The PDK used here is IHP SG13G2 with a modified .lib file: the timing, capacitance and power values were changed, while the .lef, .gds and wire RC files are unchanged. All results below are for the modified .lib, and differ from what the original PDK gives.

--- config.mk ---
export PLATFORM = ihp-sg13g2
export DESIGN_NAME = ksa4_result_capture
export DESIGN_NICKNAME = d
export VERILOG_FILES = /design/src/rtl/ksa4_cap_pkg.sv /design/src/rtl/ksa4_cap_fifo.sv /design/src/rtl/ksa4_result_capture.sv
export SDC_FILE = /design/constraint.sdc
export NUM_CORES = 1
export LEC_CHECK = 0
export ABC_AREA = 1
export BUFFER_PORTS_ARGS = -buffer_cell sg13g2_buf_2
export CORE_ASPECT_RATIO = 1.5
export CORE_UTILIZATION = 48
export CTS_BUF_LIST = sg13g2_buf_16
export CTS_CLUSTER_DIAMETER = 60
export DETAILED_ROUTE_END_ITERATION = 16
export LIB_FILES = /design/modified/sg13g2_stdcell_typ_1p20V_25C.lib
export PLACE_DENSITY_LB_ADDON = 0.08
export SLEW_MARGIN = 40
export SYNTH_ARGS = -nofsm -noshare
export SYNTH_HDL_FRONTEND = slang
export SYNTH_SLANG_ARGS = --single-unit
--- constraint.sdc ---
create_clock -name GCLK_Pad -period 2.65 [get_ports GCLK_Pad]
set_input_delay 0.53 -clock GCLK_Pad [delete_from_list [all_inputs] [get_ports GCLK_Pad]]
set_output_delay 0.53 -clock GCLK_Pad [all_outputs]
set_load 0.1 [all_outputs]
--- src/rtl/ksa4_cap_pkg.sv ---
// Shared types and helpers for the KSA4 result-capture block: result width,
// FSM state encoding, operand bundle and the reference 4-bit sum.
package ksa4_cap_pkg;

  localparam int RES_W = 5;

  typedef logic [RES_W-1:0] result_t;

  typedef enum logic {
    WARM = 1'b0,
    RUN  = 1'b1
  } state_t;

  typedef struct packed {
    logic [3:0] a;
    logic [3:0] b;
    logic       cin;
  } operand_t;

  // Reference result {cout,sum[3:0]} of a 4-bit add with carry-in.
  function automatic result_t exp_sum(input logic [3:0] a, input logic [3:0] b,
                                      input logic cin);
    return result_t'(a) + result_t'(b) + result_t'(cin);
  endfunction

endpackage

--- src/rtl/ksa4_cap_fifo.sv ---
// First-word-fall-through FIFO. The head entry is visible on data_o while not
// empty. Pointers carry an extra wrap bit so full and empty are distinguishable.
module ksa4_cap_fifo #(
  parameter int DEPTH = 8,
  parameter int WIDTH = 5
) (
  input  logic             clk_i,
  input  logic             rst_i,
  input  logic             push_i,
  input  logic             pop_i,
  input  logic [WIDTH-1:0] data_i,
  output logic [WIDTH-1:0] data_o,
  output logic             full_o,
  output logic             empty_o
);

  localparam int AW = $clog2(DEPTH);

  logic [AW:0]      wr_ptr_q, wr_ptr_d;
  logic [AW:0]      rd_ptr_q, rd_ptr_d;
  logic [WIDTH-1:0] mem_q [DEPTH];
  logic             do_push, do_pop;

  assign empty_o = (wr_ptr_q == rd_ptr_q);
  assign full_o  = (wr_ptr_q[AW] != rd_ptr_q[AW]) &&
                   (wr_ptr_q[AW-1:0] == rd_ptr_q[AW-1:0]);

  // A push into a full FIFO only lands when the head leaves on the same edge.
  assign do_pop  = pop_i && !empty_o;
  assign do_push = push_i && (!full_o || do_pop);

  assign wr_ptr_d = do_push ? wr_ptr_q + 1'b1 : wr_ptr_q;
  assign rd_ptr_d = do_pop  ? rd_ptr_q + 1'b1 : rd_ptr_q;

  // NOTE: sequential state uses non-blocking (<=) so every register samples
  // the pre-edge values regardless of process evaluation order.
  always_ff @(posedge clk_i or posedge rst_i) begin
    if (rst_i) begin
      wr_ptr_q <= '0;
      rd_ptr_q <= '0;
    end else begin
      wr_ptr_q <= wr_ptr_d;
      rd_ptr_q <= rd_ptr_d;
    end
  end

  // NOTE: storage is deliberately not reset; the pointers alone define which
  // entries are live, and an unreset array maps onto plain RAM/flops.
  always_ff @(posedge clk_i) begin
    if (do_push) begin
      mem_q[wr_ptr_q[AW-1:0]] <= data_i;
    end
  end

  assign data_o = empty_o ? '0 : mem_q[rd_ptr_q[AW-1:0]];

endmodule

--- src/rtl/ksa4_result_capture.sv ---
// Result capture for the 4-bit Kogge-Stone adder: aligns result bits with a
// delayed valid tag, suppresses them during warm-up and queues them in a FWFT
// FIFO. Define KSA4_CAP_CHECK_EN to add the operand-based result checker.
module ksa4_result_capture
  import ksa4_cap_pkg::*;
#(
  parameter int PIPE_DEPTH = 4,
  parameter int WARMUP     = 20,
  parameter int FIFO_DEPTH = 8
) (
  input  logic             GCLK_Pad,
  input  logic             RST_Pad,
  input  logic             in_valid_Pad,
  input  logic             sum0_Pad,
  input  logic             sum1_Pad,
  input  logic             sum2_Pad,
  input  logic             sum3_Pad,
  input  logic             cout_Pad,
  input  logic             rd_en_Pad,
`ifdef KSA4_CAP_CHECK_EN
  input  logic [3:0]       a_Pad,
  input  logic [3:0]       b_Pad,
  input  logic [0:0]       cin_Pad,
  output logic             mism_Pad,
  output logic [7:0]       mism_cnt_Pad,
`endif
  output logic             rd_valid_Pad,
  output logic [RES_W-1:0] rd_data_Pad,
  output logic             full_Pad,
  output logic             overflow_Pad,
  output logic             ready_Pad,
  output logic [7:0]       res_cnt_Pad
);

  state_t                state_q, state_d;
  logic [7:0]            warm_q, warm_d;
  logic [PIPE_DEPTH-1:0] vld_q, vld_d;
  logic [7:0]            cnt_q, cnt_d;
  logic                  ovf_q, ovf_d;
  logic                  fifo_full, fifo_empty;
  logic                  wr_req, rd_pop, push, drop;
  result_t               res;

  assign res = {cout_Pad, sum3_Pad, sum2_Pad, sum1_Pad, sum0_Pad};

  always_ff @(posedge GCLK_Pad or posedge RST_Pad) begin
    if (RST_Pad) begin
      state_q <= WARM;
      warm_q  <= '0;
    end else begin
      state_q <= state_d;
      warm_q  <= warm_d;
    end
  end

  // NOTE: every variable written here gets a default first, so no path can
  // leave it unassigned and infer a latch.
  always_comb begin
    state_d = state_q;
    warm_d  = warm_q;
    case (state_q)
      WARM: begin
        warm_d = warm_q + 8'd1;
        if (warm_q == 8'(WARMUP - 1)) state_d = RUN;
      end
      RUN: state_d = RUN;
    endcase
  end

  always_comb begin
    ready_Pad = (state_q == RUN);
  end

  // Valid tag shifts in both states; the last stage lines up with the result.
  always_comb begin
    vld_d    = vld_q;
    vld_d[0] = in_valid_Pad;
    for (int i = 1; i < PIPE_DEPTH; i++) vld_d[i] = vld_q[i-1];
  end

  assign wr_req = (state_q == RUN) && vld_q[PIPE_DEPTH-1];
  assign rd_pop = rd_en_Pad && !fifo_empty;
  assign push   = wr_req && (!fifo_full || rd_pop);
  assign drop   = wr_req && !push;

  assign cnt_d = push ? cnt_q + 8'd1 : cnt_q;
  assign ovf_d = ovf_q | drop;

  always_ff @(posedge GCLK_Pad or posedge RST_Pad) begin
    if (RST_Pad) begin
      vld_q <= '0;
      cnt_q <= '0;
      ovf_q <= 1'b0;
    end else begin
      vld_q <= vld_d;
      cnt_q <= cnt_d;
      ovf_q <= ovf_d;
    end
  end

  ksa4_cap_fifo #(
    .DEPTH (FIFO_DEPTH),
    .WIDTH (RES_W)
  ) u_fifo (
    .clk_i   (GCLK_Pad),
    .rst_i   (RST_Pad),
    .push_i  (push),
    .pop_i   (rd_pop),
    .data_i  (res),
    .data_o  (rd_data_Pad),
    .full_o  (fifo_full),
    .empty_o (fifo_empty)
  );

  assign rd_valid_Pad = !fifo_empty;
  assign full_Pad     = fifo_full;
  assign overflow_Pad = ovf_q;
  assign res_cnt_Pad  = cnt_q;

`ifdef KSA4_CAP_CHECK_EN
  operand_t   op_q [PIPE_DEPTH];
  operand_t   op_d [PIPE_DEPTH];
  logic       mism_q, mism_d;
  logic [7:0] mism_cnt_q, mism_cnt_d;

  // Operands travel alongside the valid tag; dropped writes are still checked.
  always_comb begin
    op_d    = op_q;
    op_d[0] = {a_Pad, b_Pad, cin_Pad};
    for (int i = 1; i < PIPE_DEPTH; i++) op_d[i] = op_q[i-1];
    mism_d = wr_req && (res != exp_sum(op_q[PIPE_DEPTH-1].a, op_q[PIPE_DEPTH-1].b,
                                       op_q[PIPE_DEPTH-1].cin));
    mism_cnt_d = mism_cnt_q;
    if (mism_d && (mism_cnt_q != 8'hFF)) mism_cnt_d = mism_cnt_q + 8'd1;
  end

  always_ff @(posedge GCLK_Pad or posedge RST_Pad) begin
    if (RST_Pad) begin
      op_q       <= '{default: '0};
      mism_q     <= 1'b0;
      mism_cnt_q <= '0;
    end else begin
      op_q       <= op_d;
      mism_q     <= mism_d;
      mism_cnt_q <= mism_cnt_d;
    end
  end

  assign mism_Pad     = mism_q;
  assign mism_cnt_Pad = mism_cnt_q;
`endif

endmodule

--- ihp-sg13g2_excerpts/config.mk ---
# Excerpt of ihp-sg13g2/config.mk
# A value set with ?= is a default, which the design's own settings replace.
export DONT_USE_CELLS += \
sg13g2_lgcp_1 \
sg13g2_sighold \
sg13g2_slgcp_1 \
sg13g2_dfrbp_2
export CORE_MARGIN ?= 17.5
export PLACE_DENSITY ?= 0.65
export MIN_ROUTING_LAYER    ?= Metal2
export MAX_ROUTING_LAYER    ?= Metal5
--- ihp-sg13g2_excerpts/tech.lef ---
# Excerpt of ihp-sg13g2/lef/sg13g2_tech.lef
LAYER Metal2
  TYPE ROUTING ;
  DIRECTION VERTICAL ;
  PITCH 0.48 ;
  WIDTH 0.20 ;
END Metal2
LAYER Metal3
  TYPE ROUTING ;
  DIRECTION HORIZONTAL ;
  PITCH 0.42 ;
  WIDTH 0.20 ;
END Metal3
LAYER Metal4
  TYPE ROUTING ;
  DIRECTION VERTICAL ;
  PITCH 0.48 ;
  WIDTH 0.20 ;
END Metal4
LAYER Metal5
  TYPE ROUTING ;
  DIRECTION HORIZONTAL ;
  PITCH 0.42 ;
  WIDTH 0.20 ;
END Metal5
# Excerpt of ihp-sg13g2/lef/sg13g2_stdcell.lef
SITE CoreSite
  CLASS CORE ;
  SIZE 0.48 BY 3.78 ;
END CoreSite
--- ihp-sg13g2_excerpts/setRC.tcl ---
# Excerpt of ihp-sg13g2/setRC.tcl
# Resistance in kohm and capacitance in pF, per um of wire. Final timing uses extracted values instead.
set_layer_rc -layer Metal2 -resistance 2.53519E-03 -capacitance 1.69121E-04
set_layer_rc -layer Metal3 -resistance 1.54329E-03 -capacitance 1.82832E-04
set_layer_rc -layer Metal4 -resistance 6.31424E-04 -capacitance 1.66454E-04
set_layer_rc -layer Metal5 -resistance 6.84051E-04 -capacitance 8.57431E-05
set_wire_rc -signal -resistance 2.07259E-03 -capacitance 1.73072E-04
set_wire_rc -clock -resistance 2.48603E-03 -capacitance 1.44812E-04
--- ihp-sg13g2_excerpts/modified/cells.lib ---
/* modified .lib (not the original values) */
/* An excerpt, not the whole library; the values are the modified ones that the flow read. It holds,
   for a selection of cell families, the type with the most instances after synthesis of run 1. Some
   cells of the worst setup path after layout of run 1 are included. Delay tables are given for some
   arcs of that path, cut to the rows and columns near its slews and loads. Where several tables fit
   an arc's edges, the slowest sets its delay; tables that set no delay on this path are left out.
   The other tables are samples, cut to their first index points. Everything else is left out. */
/* /design/modified/sg13g2_stdcell_typ_1p20V_25C.lib (modified) */
library (sg13g2_stdcell_typ_1p20V_25C) {
  delay_model : table_lookup;
  capacitive_load_unit (1,pf);
  leakage_power_unit : "1pW";
  time_unit : "1ns";
  voltage_unit : "1V";
  nom_voltage : 1.2;
  power_lut_template (POWER_7x7ds1) {
    variable_1 : input_transition_time;
    variable_2 : total_output_net_capacitance;
  }
  lu_table_template (TIMING_DELAY_7x7ds1) {
    variable_1 : input_net_transition;
    variable_2 : total_output_net_capacitance;
  }
  power_lut_template (passive_POWER_7x1ds1) {
    variable_1 : input_transition_time;
  }
  cell (sg13g2_a21oi_1) {
    area : 9.072;
    cell_leakage_power : 58.3833;
    pin (Y) {
      direction : "output";
      function : "!((A1*A2)+B1)";
      max_capacitance : 0.3;
      timing () {
        related_pin : "A2";
        timing_sense : negative_unate;
        timing_type : combinational;
        cell_fall (TIMING_DELAY_7x7ds1) {
          index_1 ("0.0966, 0.174");
          index_2 ("0.001, 0.0234");
          values ( \
            "0.080503, 0.194897", \
            "0.101516, 0.230795" \
          );
        }
      }
      internal_power () {
        related_pin : "B1";
        rise_power (POWER_7x7ds1) {
          index_1 ("0.0186, 0.0966, 0.174");
          index_2 ("0.001, 0.0234, 0.039");
          values ( \
            "0.00213864, 0.00256534, 0.00252598", \
            "0.00208195, 0.00232801, 0.00237381", \
            "0.00222881, 0.00225501, 0.00231175" \
          );
        }
      }
    }
    pin (A1) {
      direction : "input";
      capacitance : 0.00301392;
    }
    pin (A2) {
      direction : "input";
      capacitance : 0.00304949;
    }
    pin (B1) {
      direction : "input";
      capacitance : 0.00287829;
    }
  }
  cell (sg13g2_and3_1) {
    area : 12.7008;
    cell_leakage_power : 80.6641;
    pin (X) {
      direction : "output";
      function : "(A*B*C)";
      max_capacitance : 0.3;
    }
    pin (A) {
      direction : "input";
      capacitance : 0.00273858;
    }
    pin (B) {
      direction : "input";
      capacitance : 0.00271556;
    }
    pin (C) {
      direction : "input";
      capacitance : 0.00272428;
    }
  }
  cell (sg13g2_and3_2) {
    area : 12.7008;
    pin (X) {
      direction : "output";
      function : "(A*B*C)";
      max_capacitance : 0.6;
      timing () {
        related_pin : "B";
        timing_sense : positive_unate;
        timing_type : combinational;
        cell_fall (TIMING_DELAY_7x7ds1) {
          index_1 ("0.0186, 0.0966, 0.174, 0.3294");
          index_2 ("0.001, 0.0468, 0.078");
          values ( \
            "0.109616, 0.202265, 0.252246", \
            "0.165683, 0.259441, 0.309688", \
            "0.205771, 0.302431, 0.352985", \
            "0.265566, 0.368288, 0.419005" \
          );
        }
      }
    }
    pin (A) {
      direction : "input";
      capacitance : 0.00275882;
    }
    pin (B) {
      direction : "input";
      capacitance : 0.00272588;
    }
    pin (C) {
      direction : "input";
      capacitance : 0.00273007;
    }
  }
  cell (sg13g2_buf_1) {
    area : 7.2576;
    pin (X) {
      direction : "output";
      function : "A";
      max_capacitance : 0.3;
      timing () {
        related_pin : "A";
        timing_sense : positive_unate;
        timing_type : combinational;
        cell_rise (TIMING_DELAY_7x7ds1) {
          index_1 ("0.0186, 0.0966, 0.174");
          index_2 ("0.001, 0.0234");
          values ( \
            "0.0899586, 0.20872", \
            "0.150183, 0.270103", \
            "0.187856, 0.30911" \
          );
        }
      }
    }
    pin (A) {
      direction : "input";
      capacitance : 0.00208232;
    }
  }
  cell (sg13g2_buf_8) {
    area : 23.5872;
    cell_leakage_power : 380.98;
    pin (X) {
      direction : "output";
      function : "A";
      max_capacitance : 2.4;
      timing () {
        related_pin : "A";
        timing_sense : positive_unate;
        timing_type : combinational;
        cell_rise (TIMING_DELAY_7x7ds1) {
          index_1 ("0.0186, 0.0966, 0.174");
          index_2 ("0.001, 0.1872, 0.312");
          values ( \
            "0.101125, 0.232967, 0.312366", \
            "0.169558, 0.303528, 0.382658", \
            "0.21408, 0.351603, 0.430563" \
          );
        }
      }
    }
    pin (A) {
      direction : "input";
      capacitance : 0.00788052;
    }
  }
  cell (sg13g2_dfrbpq_1) {
    area : 48.9888;
    cell_leakage_power : 367.572;
    pin (Q) {
      direction : "output";
      function : "IQ";
      max_capacitance : 0.3;
    }
    pin (CLK) {
      direction : "input";
      capacitance : 0.00271429;
      internal_power () {
        rise_power (passive_POWER_7x1ds1) {
          index_1 ("0.0186, 0.0966");
          values ( \
            "0.012041, 0.0116199" \
          );
        }
      }
    }
    pin (D) {
      direction : "input";
      capacitance : 0.00139123;
    }
    pin (RESET_B) {
      direction : "input";
      capacitance : 0.00498493;
    }
    ff (IQ,IQN) {
      clear : "RESET_B'";
      clocked_on : "CLK";
      next_state : "D";
    }
  }
  cell (sg13g2_dfrbpq_2) {
    area : 50.8032;
    pin (Q) {
      direction : "output";
      function : "IQ";
      max_capacitance : 0.6;
      timing () {
        related_pin : "CLK";
        timing_sense : non_unate;
        timing_type : rising_edge;
        cell_rise (TIMING_DELAY_7x7ds1) {
          index_1 ("0.0186, 0.0966, 0.174");
          index_2 ("0.001, 0.0468");
          values ( \
            "0.334958, 0.47849", \
            "0.410056, 0.55357", \
            "0.46143, 0.604912" \
          );
        }
      }
    }
    pin (CLK) {
      direction : "input";
      capacitance : 0.00272348;
    }
    pin (D) {
      direction : "input";
      capacitance : 0.00139481;
    }
    pin (RESET_B) {
      direction : "input";
      capacitance : 0.00502811;
    }
    ff (IQ,IQN) {
      clear : "RESET_B'";
      clocked_on : "CLK";
      next_state : "D";
    }
  }
  cell (sg13g2_inv_1) {
    area : 5.4432;
    cell_leakage_power : 44.7323;
    pin (Y) {
      direction : "output";
      function : "!(A)";
      max_capacitance : 0.3;
      timing () {
        related_pin : "A";
        timing_sense : negative_unate;
        timing_type : combinational;
        cell_rise (TIMING_DELAY_7x7ds1) {
          index_1 ("0.0186, 0.0966");
          index_2 ("0.001, 0.0234");
          values ( \
            "0.0242663, 0.100178", \
            "0.0470034, 0.150307" \
          );
        }
      }
    }
    pin (A) {
      direction : "input";
      capacitance : 0.0026954;
    }
  }
  cell (sg13g2_nand2_1) {
    area : 7.2576;
    cell_leakage_power : 69.0588;
    pin (Y) {
      direction : "output";
      function : "!(A*B)";
      max_capacitance : 0.3;
    }
    pin (A) {
      direction : "input";
      capacitance : 0.00343426;
    }
    pin (B) {
      direction : "input";
      capacitance : 0.00354396;
    }
  }
  cell (sg13g2_nand3_1) {
    area : 9.072;
    pin (Y) {
      direction : "output";
      function : "!(A*B*C)";
      max_capacitance : 0.3;
      timing () {
        related_pin : "B";
        timing_sense : negative_unate;
        timing_type : combinational;
        cell_fall (TIMING_DELAY_7x7ds1) {
          index_1 ("0.0966, 0.174");
          index_2 ("0.001, 0.0234, 0.039");
          values ( \
            "0.114193, 0.321214, 0.45581", \
            "0.138869, 0.36664, 0.503587" \
          );
        }
      }
    }
    pin (A) {
      direction : "input";
      capacitance : 0.00342693;
    }
    pin (B) {
      direction : "input";
      capacitance : 0.00358129;
    }
    pin (C) {
      direction : "input";
      capacitance : 0.00354521;
    }
  }
  cell (sg13g2_nor2_1) {
    area : 7.2576;
    cell_leakage_power : 52.2418;
    pin (Y) {
      direction : "output";
      function : "!(A+B)";
      max_capacitance : 0.3;
      timing () {
        related_pin : "A";
        timing_sense : negative_unate;
        timing_type : combinational;
        cell_rise (TIMING_DELAY_7x7ds1) {
          index_1 ("0.0186, 0.0966, 0.174");
          index_2 ("0.001, 0.0234");
          values ( \
            "0.0713114, 0.293959", \
            "0.111538, 0.346868", \
            "0.133396, 0.393033" \
          );
        }
      }
      internal_power () {
        related_pin : "B";
        rise_power (POWER_7x7ds1) {
          index_1 ("0.0186, 0.0966");
          index_2 ("0.001, 0.0234");
          values ( \
            "0.00184645, 0.0021918", \
            "0.00177749, 0.00198243" \
          );
        }
      }
    }
    pin (A) {
      direction : "input";
      capacitance : 0.00285824;
    }
    pin (B) {
      direction : "input";
      capacitance : 0.00274392;
    }
  }
  cell (sg13g2_o21ai_1) {
    area : 9.072;
    cell_leakage_power : 59.5208;
    pin (Y) {
      direction : "output";
      function : "!((A1+A2)*B1)";
      max_capacitance : 0.3;
      timing () {
        related_pin : "B1";
        timing_sense : negative_unate;
        timing_type : combinational;
        when : "(!A1 * A2)";
        cell_rise (TIMING_DELAY_7x7ds1) {
          index_1 ("0.0186, 0.0966");
          index_2 ("0.001, 0.0234");
          values ( \
            "0.0408896, 0.162026", \
            "0.0779875, 0.229719" \
          );
        }
      }
    }
    pin (A1) {
      direction : "input";
      capacitance : 0.00316926;
    }
    pin (A2) {
      direction : "input";
      capacitance : 0.00314016;
    }
    pin (B1) {
      direction : "input";
      capacitance : 0.00301705;
    }
  }
  cell (sg13g2_tiehi) {
    area : 7.2576;
    cell_leakage_power : 26.1297;
    pin (L_HI) {
      direction : "output";
      function : "1";
    }
  }
  cell (sg13g2_xnor2_1) {
    area : 14.5152;
    cell_leakage_power : 89.5928;
    pin (Y) {
      direction : "output";
      function : "!(A^B)";
      max_capacitance : 0.3;
      timing () {
        related_pin : "A";
        timing_sense : non_unate;
        timing_type : combinational;
        cell_rise (TIMING_DELAY_7x7ds1) {
          index_1 ("0.0186, 0.0966");
          index_2 ("0.001, 0.0234, 0.039");
          values ( \
            "0.0647314, 0.221834, 0.328853", \
            "0.097506, 0.260114, 0.367566" \
          );
        }
      }
    }
    pin (A) {
      direction : "input";
      capacitance : 0.00489096;
    }
    pin (B) {
      direction : "input";
      capacitance : 0.00442683;
    }
  }
}
Results with the modified .lib:
* After elaboration in Yosys (flattened, before gate mapping)
Memories as Yosys holds them, arrays and structs flattened.
Index checks and enable logic that the tools add are counted.
Widths: inputs -> output; s select.
** Storage, ports and cells
- Bits in registers :: 30
- Bits in writable memories :: 40
- Input bits :: 9
- Output and inout port bits :: 17
- Logic and storage cells :: 35
- Memories kept :: 1
** Operators by class
- $add $sub $neg :: 4
- Eq/ne operators :: 4
- Muxes and demuxes :: 5
- Bitwise operators :: 2
- Reduce and logical (&&, ||, !) cells :: 12
** Memory list
- u_fifo.mem_q :: words 8, bits a word 5, rd ports 1, clocked after Yosys merged registers in 0, write ports 1, line ksa4_cap_fifo.sv:21 : logic [WIDTH-1:0] mem_q [DEPTH];
** Operators by type and width (number)
- $add 8x1->8 const B :: 2
- $add 4x1->4 const B :: 2
- $eq 8x5->1 const B :: 1
- $logic_and 1x1->1 :: 7
- $mux 5 :: 1
- $eq 4x4->1 :: 1
- $eq 3x3->1 :: 1
- $logic_not 1->1 :: 3
- $mux 1 :: 3
- $logic_or 1x1->1 :: 2
- $pmux 1 s2 :: 1
- $ne 1x1->1 :: 1
- $not 1->1 :: 1
- $or 1x1->1 :: 1

* Longest topological paths before layout
Gate-level depths: netlist of run 1.
- Depth in word-level cells :: 8
- Mapped depth :: 10
- Mapped depth without buffers :: 9

* By module
A second synthesis of run 1 with hierarchy kept.
** Second synthesis, totals
- Cells, all modules :: 362
- Area, all modules :: 6087.0 um2
** Modules (own cells, without submodules)
- ksa4_cap_fifo :: times used 1, cells an instance 283, area an instance 4459.5 um2, seq. area each 2351.5 um2
- ksa4_result_capture :: times used 1, cells an instance 79, area an instance 1627.5 um2, seq. area each 1077.8 um2

* Worst setup path before layout of run 1
Ideal clock, no wire load.
- Path kind :: flip-flop to flip-flop
- Start :: reg u_fifo.wr_ptr_q[1]
- End :: reg cnt_q[7], in the netlist res_cnt_Pad[7]
- Setup time :: 0.325 ns
- Data arrival time :: 2.647 ns
- Data required time :: 2.325 ns
- Slack :: -0.322 ns
- Cell stages (with the launch flop) :: 10
- Path buffers :: 2
- Period minus slack after synthesis :: 2.972 ns
- Cells stage by stage :: dfrbpq_1 > buf_8 > xnor2_1 > nand2_2 > nor3_2 > a21oi_2 > buf_8 > nand3_1 > nor2b_1 > xor2_1
** Between the ends
- Word-level cells in the longest chain between the ends :: 5
- Elaborated cells between the ends (all ways) :: 8
- Those cells by class :: eq/ne (2); reduce/logical (6)
** Ends and longest elaborated chain
- from (decl) :: line ksa4_cap_fifo.sv:19 : logic [AW:0] wr_ptr_q, wr_ptr_d;
- from (signal assigned) :: line ksa4_cap_fifo.sv:42 : wr_ptr_q <= wr_ptr_d;
- $eq 3x3->1 :: line ksa4_cap_fifo.sv:26 : (wr_ptr_q[AW-1:0] == rd_ptr_q[AW-1:0]);
- $logic_and 1x1->1 :: line ksa4_cap_fifo.sv:25 : assign full_o = (wr_ptr_q[AW] != rd_ptr_q[AW]) &&
- named net full_Pad :: line ksa4_result_capture.sv:29 : output logic full_Pad,
- $logic_not 1->1 :: line ksa4_result_capture.sv:83 : assign push = wr_req && (!fifo_full || rd_pop);
- $logic_or 1x1->1 :: line ksa4_result_capture.sv:83
- $logic_and 1x1->1 :: line ksa4_result_capture.sv:83
- to (signal assigned) :: line ksa4_result_capture.sv:96 : cnt_q <= cnt_d;
- to (decl) :: line ksa4_result_capture.sv:38 : logic [7:0] cnt_q, cnt_d;
The timed path passes the listed nets, and every way through them passes these cells.
A chain may end at the register's enable or synchronous reset.

* Worst setup path in the final report of run 1
- Start :: reg u_fifo.rd_ptr_q[0]
- End :: out rd_data_Pad[0]
** Between the ends
- Word-level cells in the longest chain between the ends :: 2
- Elaborated cells between the ends (all ways) :: 3
- Those cells by class :: eq/ne (1); mux (1); memory (1)
** Ends and longest elaborated chain
- from (decl) :: line ksa4_cap_fifo.sv:20 : logic [AW:0] rd_ptr_q, rd_ptr_d;
- from (signal assigned) :: line ksa4_cap_fifo.sv:43 : rd_ptr_q <= rd_ptr_d;
- $mem_v2 8x5 / $eq 4x4->1 (equally long branches)
- $mux 5 (*) :: line ksa4_cap_fifo.sv:55 : assign data_o = empty_o ? '0 : mem_q[rd_ptr_q[AW-1:0]];
- to (decl) :: line ksa4_result_capture.sv:28 : output logic [RES_W-1:0] rd_data_Pad,
Mark *: on every way between the ends. The rest lies on a longest branch, timed or not.

* The excerpt's cells in the synthesized netlist of run 1
** Cells by type
- dfrbpq_1 :: number 70, area 3429.2 um2
- a21oi_1 :: number 63, area 571.5 um2
- inv_1 :: number 49, area 266.7 um2
- nor2_1 :: number 41, area 297.6 um2
- nand2_1 :: number 19, area 137.9 um2
- xnor2_1 :: number 17, area 246.8 um2
- nand3_1 :: number 14, area 127.0 um2
- o21ai_1 :: number 11, area 99.8 um2
- buf_8 :: number 5, area 117.9 um2
- and3_1 :: number 5, area 63.5 um2
- buf_1 :: number 4, area 29.0 um2
- tiehi :: number 1, area 7.3 um2
- types not in the excerpt (14) :: number 41, area 446.0 um2
- all cells :: number 340, area 5840.3 um2

* Cell delays on the worst setup path of the routed design of run 1
Extracted parasitics: loads include the wires, and delays are computed at the effective capacitance, not at the whole load.
** Start of the path
- Path kind :: flip-flop to output port
- Clock arrival at the launching flip-flop :: 0.4016 ns
** Arcs
- dfrbpq_2 :: timing arc CLK->Q, edges rise->rise, wire delay to the input 0.0000 ns, slew at the input 0.0475 ns, fanout 5, output load 0.0300 pF, cell delay 0.4536 ns, output arrival 0.8552 ns
- buf_8 :: timing arc A->X, edges rise->rise, wire delay to the input 0.0002 ns, slew at the input 0.1436 ns, fanout 6, output load 0.0329 pF, cell delay 0.2198 ns, output arrival 1.0753 ns
- buf_1 :: timing arc A->X, edges rise->rise, wire delay to the input 0.0002 ns, slew at the input 0.0625 ns, fanout 4, output load 0.0158 pF, cell delay 0.2027 ns, output arrival 1.2782 ns
- a21oi_1 :: timing arc A2->Y, edges rise->fall, wire delay to the input 0.0001 ns, slew at the input 0.1316 ns, fanout 1, output load 0.0036 pF, cell delay 0.1040 ns, output arrival 1.3823 ns
- o21ai_1 :: timing arc B1->Y, edges fall->rise, wire delay to the input 0.0000 ns, slew at the input 0.0591 ns, fanout 1, output load 0.0059 pF, cell delay 0.0899 ns, output arrival 1.4722 ns
- nand3_1 :: timing arc B->Y, edges rise->fall, wire delay to the input 0.0000 ns, slew at the input 0.1531 ns, fanout 1, output load 0.0047 pF, cell delay 0.1685 ns, output arrival 1.6408 ns
- and3_2 :: timing arc B->X, edges fall->fall, wire delay to the input 0.0000 ns, slew at the input 0.1109 ns, fanout 1, output load 0.0198 pF, cell delay 0.2116 ns, output arrival 1.8525 ns
- buf_16 :: timing arc A->X, edges fall->fall, wire delay to the input 0.0004 ns, slew at the input 0.0657 ns, fanout 1, output load 0.1056 pF, cell delay 0.1880 ns, output arrival 2.0409 ns
** At the end point
- Data arrival time :: 2.0425 ns
- Data required time :: 2.1200 ns
- Slack :: 0.0775 ns

Results with the modified .lib:
==> flow_summary_export.csv, run 1 <==
group,metric,value,unit
place,dp_hpwl,7422,µm
grt,track_usage,6.657,%
synthesis,yosysSeqAreaShare,58.72,%
cts,clock_latency,0.41,ns
place,dpl_worst_slack,0.1833,ns
critical_path,critPathKind,"flop to output pin",
flow_run,drv_cap,0,
grt,grt_pass1_wl,15240,µm
drt,num_vias,2433,
timing,rsz0062_at_grt,"true",
power_and_ir_drop,vdd_ir_drop_max,5.205,mV
critical_path,critPathRequiredTime,2.12,ns
timing,drv_slew,0,
timing,drv_fanout,1,
timing,hold_violations,0,
floorplan,die_w,125.1,µm
floorplan,dieHeight,170.1,µm
synthesis,syn_area,5841,µm²
timing,finClkSkew,0.005237,ns
floorplan,die-area,21270,µm²
critical_path,cp_max_fo,6,
finish,syn_to_final_growth,28.95,%
cts,cts_tree,"done",
critical_path,cp-end-kind,"output pin",
floorplan,coreArea,11880,µm²
finish,stdcell_area,7532,µm²
run_status,violations,"max-fanout violations",
finish,num-nets-final,447,
place,globalplace.congestion,0.4808,
synthesis,netlist_instances,340,
synthesis,yosysUniqueCellTypes,26,
drt,routed_via_density,5.455,
cts,cts-htree-levels,4,
power_and_ir_drop,p_leak,164.3,nW
timing,min_period,2.573,ns
grt,grt_pass1_vias,2480,
floorplan,start_util,49.18,%
critical_path,startpoint_type,"flop",
drt,routedWlPerCell,21.20,µm
grt,grt-ovfl-total,0,
synthesis,synth.yosys.warnings,1,
timing,tightest_slew,0.4156,ns
cts,clkSlewWorstSetupHoldPaths,0.05,ns
synthesis,syn_area_per_cell,17.18,µm²
cts,cts_root_buffer,"buf_16",
finish,post-route-util,63.42,%
timing,finalSetupTns,0,ns
timing,slew_headroom,83.42,%
drt,antenna_left,0,
floorplan,n_tap_cell,0,
cts,numClockSinks,70,
timing,fmax,388.7,MHz
finish,n_antenna_cell,0,
power_and_ir_drop,p_total,5.329,mW
hold_path,min_path_type,"primary input to flop",
run_status,status,"finished, violations left",
finish,fill_cells,611,
cts,clk_path_buf_depth,2,
floorplan,pin_count,26,
timing,post-route-period-util,97.08,%
power_and_ir_drop,power.density,707.5,nW/µm²
drt,drcViolationCount,0,
cts,cts_hold_buf,0,
grt,antenna_found_initial,0,
critical_path,arrival,2.04,ns
drt,drtPass1Iterations,4,
drt,drt_iter0_markers,99,
place,placed_cell_area,6621,µm²
place,io_buffer_count,25,
cts,cts_buffers,17,
grt,grt_max_degree,17,
timing,setup_viol,0,
drt,wirelength,9453,µm
synthesis,synth-seq-cells,70,
synthesis,synth_flop_cell,"dfrbpq_1",
timing,setup_slack,0.07748,ns
floorplan,core.rowCount,35,
finish,drive_gt1_share,20.18,%
-- flip-flops by register name, summed over array words and instances (netlist names) --
name and flops:
u_fifo.mem_q 40, u_fifo.rd_ptr_q 4, res_cnt_Pad 8, overflow_Pad 1, vld_q 4, u_fifo.wr_ptr_q 4, ready_Pad 1, warm_q 8
-- worst max-delay path, cell delays in order, from the launching register on --
cell and delay [ns]:
dfrbpq_2 0.45, buf_8 0.22, buf_1 0.20, a21oi_1 0.10, o21ai_1 0.09, nand3_1 0.17
and3_2 0.21, buf_16 0.19
-- area by class of cell --
cell class,instances,area (µm²),share of cell area (%)
sequential,70,3433,45.58
multi-input combinational,207,2027,26.91
clock buffer,17,771.1,10.24
timing repair buffer,49,647.7,8.600
inverter,53,308.4,4.095
tie,40,290.3,3.854
clock inverter,10,54.43,0.7227
-- path summary, 6_finish.rpt --
check | endpoint | slack [ns] | cells after the start | start
hold reg to reg | vld_q[1] | 0.41 | 0 | vld_q[0]
setup reg to reg | u_fifo.mem_q[5][2] | 0.27 | 10 | u_fifo.rd_ptr_q[1]
hold / removal | vld_q[0] | 0.29 | 1 | in_valid_Pad
setup / recovery | rd_data_Pad[0] | 0.08 | 7 | u_fifo.rd_ptr_q[0]
min in group asynchronous | warm_q[6] | 0.96 | 3 | RST_Pad
max in group asynchronous | u_fifo.rd_ptr_q[2] | 1.46 | 3 | RST_Pad
-- report_power, final --
part	switching, mW	internal [mW]	total [mW]
Combinational	1.14	0.702	1.84
Clock	0.352	0.865	1.22
Sequential	0.166	2.10	2.27
Total	1.66	3.67	5.33
-- stage by stage --
step | std cells | hold WS (ns)
6_report | 446 | 0.2909
3_3_place_gp | 418 | 0.3877
5_1_grt | 446 | 0.2638
3_5_place_dp | 418 | 0.3835
4_1_cts | 446 | 0.2755
2_1_floorplan | 379 | 0.3769
-- Yosys cell counts, types with 3 or more instances --
library cell,number,area share [%]
o21ai_1,11,1.7
a22oi_1,8,1.5
nand2_1,19,2.4
and3_1,5,1.1
nor2b_1,6,0.93
buf_8,5,2.0
nor2_1,41,5.1
inv_1,49,4.6
inv_2,4,0.50
a21oi_1,63,9.8
xnor2_1,17,4.2
nand2_2,7,1.3
nand3_1,14,2.2
dfrbpq_1,70,59
xor2_1,5,1.2
nor3_1,3,0.47
buf_1,4,0.50
-- logic make-up after synthesis --
| family | count (synthesis) | share of synthesized area, % |
|---|---|---|
| AND/OR/NAND/NOR | 102 | 14.88 |
| buffers and inverters | 62 | 7.580 |
| AO/OA/AOI/OAI | 83 | 13.23 |
| flip-flops | 70 | 58.72 |
| XOR/XNOR | 22 | 5.468 |
| other | 1 | 0.1243 |
-- layer usage --
metal	share of wire, %	vias to the layer above	wire length [µm]	track usage [%]
Metal1	-	1325	-	-
Metal2	61	1081	5744	19.42
Metal3	37	27	3505	8.643
Metal4	2.1	0	203	0
Metal5	0	-	0	0
-- cell usage in the layout (no fill, tap or decap), drive strengths merged --
cell type	count
o21ai	11
inv	63
xor2	5
a22oi	8
nor3	4
nand4	1
nor2	42
dfrbpq	70
nor4	1
nor2b	6
tiehi	40
a21oi	64
nand2	26
nand2b	2
nand3	14
xnor2	17
nand3b	1
and3	5
buf	66
-- timing repair --
action | 4_1_cts | 5_1_grt
setup buffers | 1 | 0
setup endpoints to repair | 6 | 6
pin swaps | 0 | 2
resized for setup | 8 | 11
No activity file was read; power rests on OpenSTA's default activity.
==> run 2, diff against run 1 <==
- RECOVER_POWER: default -> 100
Results with the modified .lib:
==> flow_summary_export.csv, run 2 (synthesized netlist as in run 1, its figures left out) <==
group,metric,value,unit
critical_path,rrSetupSlack,0.26,ns
timing,drv_fanout,1,
grt,grt_pass1_wl,15240,µm
floorplan,coreArea,11880,µm²
hold_path,min-delay-start,"in_valid_Pad",
cts,clkSlewWorstSetupHoldPaths,0.05,ns
place,dp_hpwl,7422,µm
drt,wirelength,9460,µm
power_and_ir_drop,p_seq_share,43.4,%
power_and_ir_drop,internal_power,3.590,mW
critical_path,critPathKind,"flop to output pin",
critical_path,cp_max_fo,6,
finish,layout.cells.non_filler,446,
power_and_ir_drop,power.density,703.5,nW/µm²
timing,tightest_slew,0.7665,ns
critical_path,setup.worst_path.start,"u_fifo.rd_ptr_q[0]",
place,dpl_worst_slack,0.1833,ns
finish,drive_gt1_share,14.80,%
timing,hold_violations,0,
timing,rsz0062_at_grt,"true",
power_and_ir_drop,power_switching,1.631,mW
cts,clk_path_buf_depth,2,
finish,num-nets-final,447,
place,globalplace.congestion,0.4808,
cts,cts_tree,"done",
critical_path,critPathRequiredTime,2.12,ns
cts,clock_latency,0.41,ns
finish,final_cell_mix,"dfrbpq_1, inv_1, a21oi_1, tiehi, nor2_1",
floorplan,die-area,21270,µm²
critical_path,reg2reg_from,"u_fifo.rd_ptr_q[1]",
critical_path,startpoint_type,"flop",
grt,grt_max_degree,17,
timing,fmax,387.7,MHz
place,io_buffer_count,25,
drt,antenna_left,0,
timing,min_period,2.580,ns
floorplan,core.rowCount,35,
critical_path,cp-end-kind,"output pin",
drt,drtPass1Iterations,4,
power_and_ir_drop,p_leak,165.1,nW
floorplan,pin_count,26,
grt,grt_pass1_vias,2480,
flow_run,drv_cap,0,
grt,track_usage,6.657,%
place,placed_cell_area,6621,µm²
cts,cts_buffers,17,
timing,post-route-period-util,97.34,%
drt,routedWlPerCell,21.21,µm
finish,stdcell_area,7421,µm²
drt,drcViolationCount,0,
run_status,violations,"max-fanout violations",
finish,largest_reg_flops,40,
drt,num_vias,2433,
drt,drt_iter0_markers,124,
power_and_ir_drop,vdd_ir_drop_max,4.547,mV
drt,wl_metal2,5770,µm
timing,setup_slack,0.07043,ns
grt,antenna_found_initial,0,
critical_path,arrival,2.05,ns
cts,cts_root_buffer,"buf_16",
hold_path,hold_depth,1,
floorplan,die_w,125.1,µm
power_and_ir_drop,p_sw_share,31.23,%
floorplan,start_util,49.18,%
cts,cts-htree-levels,4,
timing,drv_slew,0,
finish,syn_to_final_growth,27.06,%
hold_path,hold_end,"vld_q[0]",
drt,wl_metal4,183,µm
hold_path,min_path_type,"primary input to flop",
cts,numClockSinks,70,
drt,routed_via_density,5.455,
floorplan,n_tap_cell,0,
power_and_ir_drop,combPwrFrac,33.3,%
timing,slew_headroom,69.43,%
timing,setup_viol,0,
floorplan,dieHeight,170.1,µm
finish,n_antenna_cell,0,
place,dp_cells,418,
critical_path,r2r-end,"u_fifo.mem_q[5][2]",
power_and_ir_drop,clkPwrFrac,23.3,%
finish,mostFrequentLayoutCell,"dfrbpq_1",
run_status,status,"finished, violations left",
grt,grt-ovfl-total,0,
critical_path,r2r_cells,10,
timing,finClkSkew,0.004972,ns
drt,dr_wl_metal3,3506,µm
run 2: worst max path at each step:
stage	slack (ns)	end	depth (start not counted)
CTS	0.03	rd_data_Pad[0]	7
global route	-0.03	rd_data_Pad[3]	7
global placement	0.21	rd_data_Pad[3]	7
floorplan	-0.32	res_cnt_Pad[7]	9
detailed placement	0.18	rd_data_Pad[4]	7
finish	0.07	rd_data_Pad[0]	7
run 2: layout make-up:
type / count / area (µm²)
Tie cell: 40 / 290.3
Timing Repair Buffer: 49 / 586.1
Sequential cell: 70 / 3433
Clock inverter: 10 / 54.43
Inverter: 53 / 299.4
Clock buffer: 17 / 771.1
Multi-Input combinational cell: 207 / 1987
Fill cell: 625 / 4454
run 2: worst max-delay path, cell delays in order (launching register included):
cell      delay (ns)
dfrbpq_2        0.45
buf_8           0.22
buf_1           0.20
a21oi_1         0.10
o21ai_1         0.09
nand3_1         0.17
and3_2          0.21
buf_16          0.19
run 2: power groups by stage:
stage | Clock, mW | Combinational, mW | Sequential, mW
floorplan | 0 | 1.07 | 2.41
global placement | 0 | 1.74 | 2.28
detailed placement | 0 | 1.76 | 2.29
CTS | 1.24 | 1.80 | 2.27
global route | 1.28 | 1.88 | 2.29
finish | 1.22 | 1.74 | 2.26
run 2: repair_timing:
action | 4_1_cts | 5_1_grt
endpoints found under the hold margin | 0 | 0
resized for setup | 8 | 11
setup buffers | 1 | 0
pin swaps | 0 | 2
hold buffers | 0 | 0
setup endpoints to repair | 6 | 6
run 2: layer usage:
layer | up-vias | part of all wire (%) | track usage (%)
Metal1 | 1324 | - | -
Metal2 | 1086 | 61 | 19.42
Metal3 | 23 | 37 | 8.643
Metal4 | 0 | 1.9 | 0
Metal5 | - | 0 | 0
run 2: metrics by stage:
| stage | power [mW] | hold WS (ns) | setup TNS [ns] | utilization, % |
|---|---|---|---|---|
| 4_1_cts | 5.307 | 0.2755 | 0 | 63.04 |
| 6_report | 5.221 | 0.2894 | 0 | 62.49 |
| 3_5_place_dp | 4.048 | 0.3835 | 0 | 55.75 |
| 3_3_place_gp | 4.026 | 0.3877 | 0 | 55.75 |
| 2_1_floorplan | 3.480 | 0.3769 | -6.890 | - |
| 5_1_grt | 5.452 | 0.2638 | -0.03970 | 62.49 |
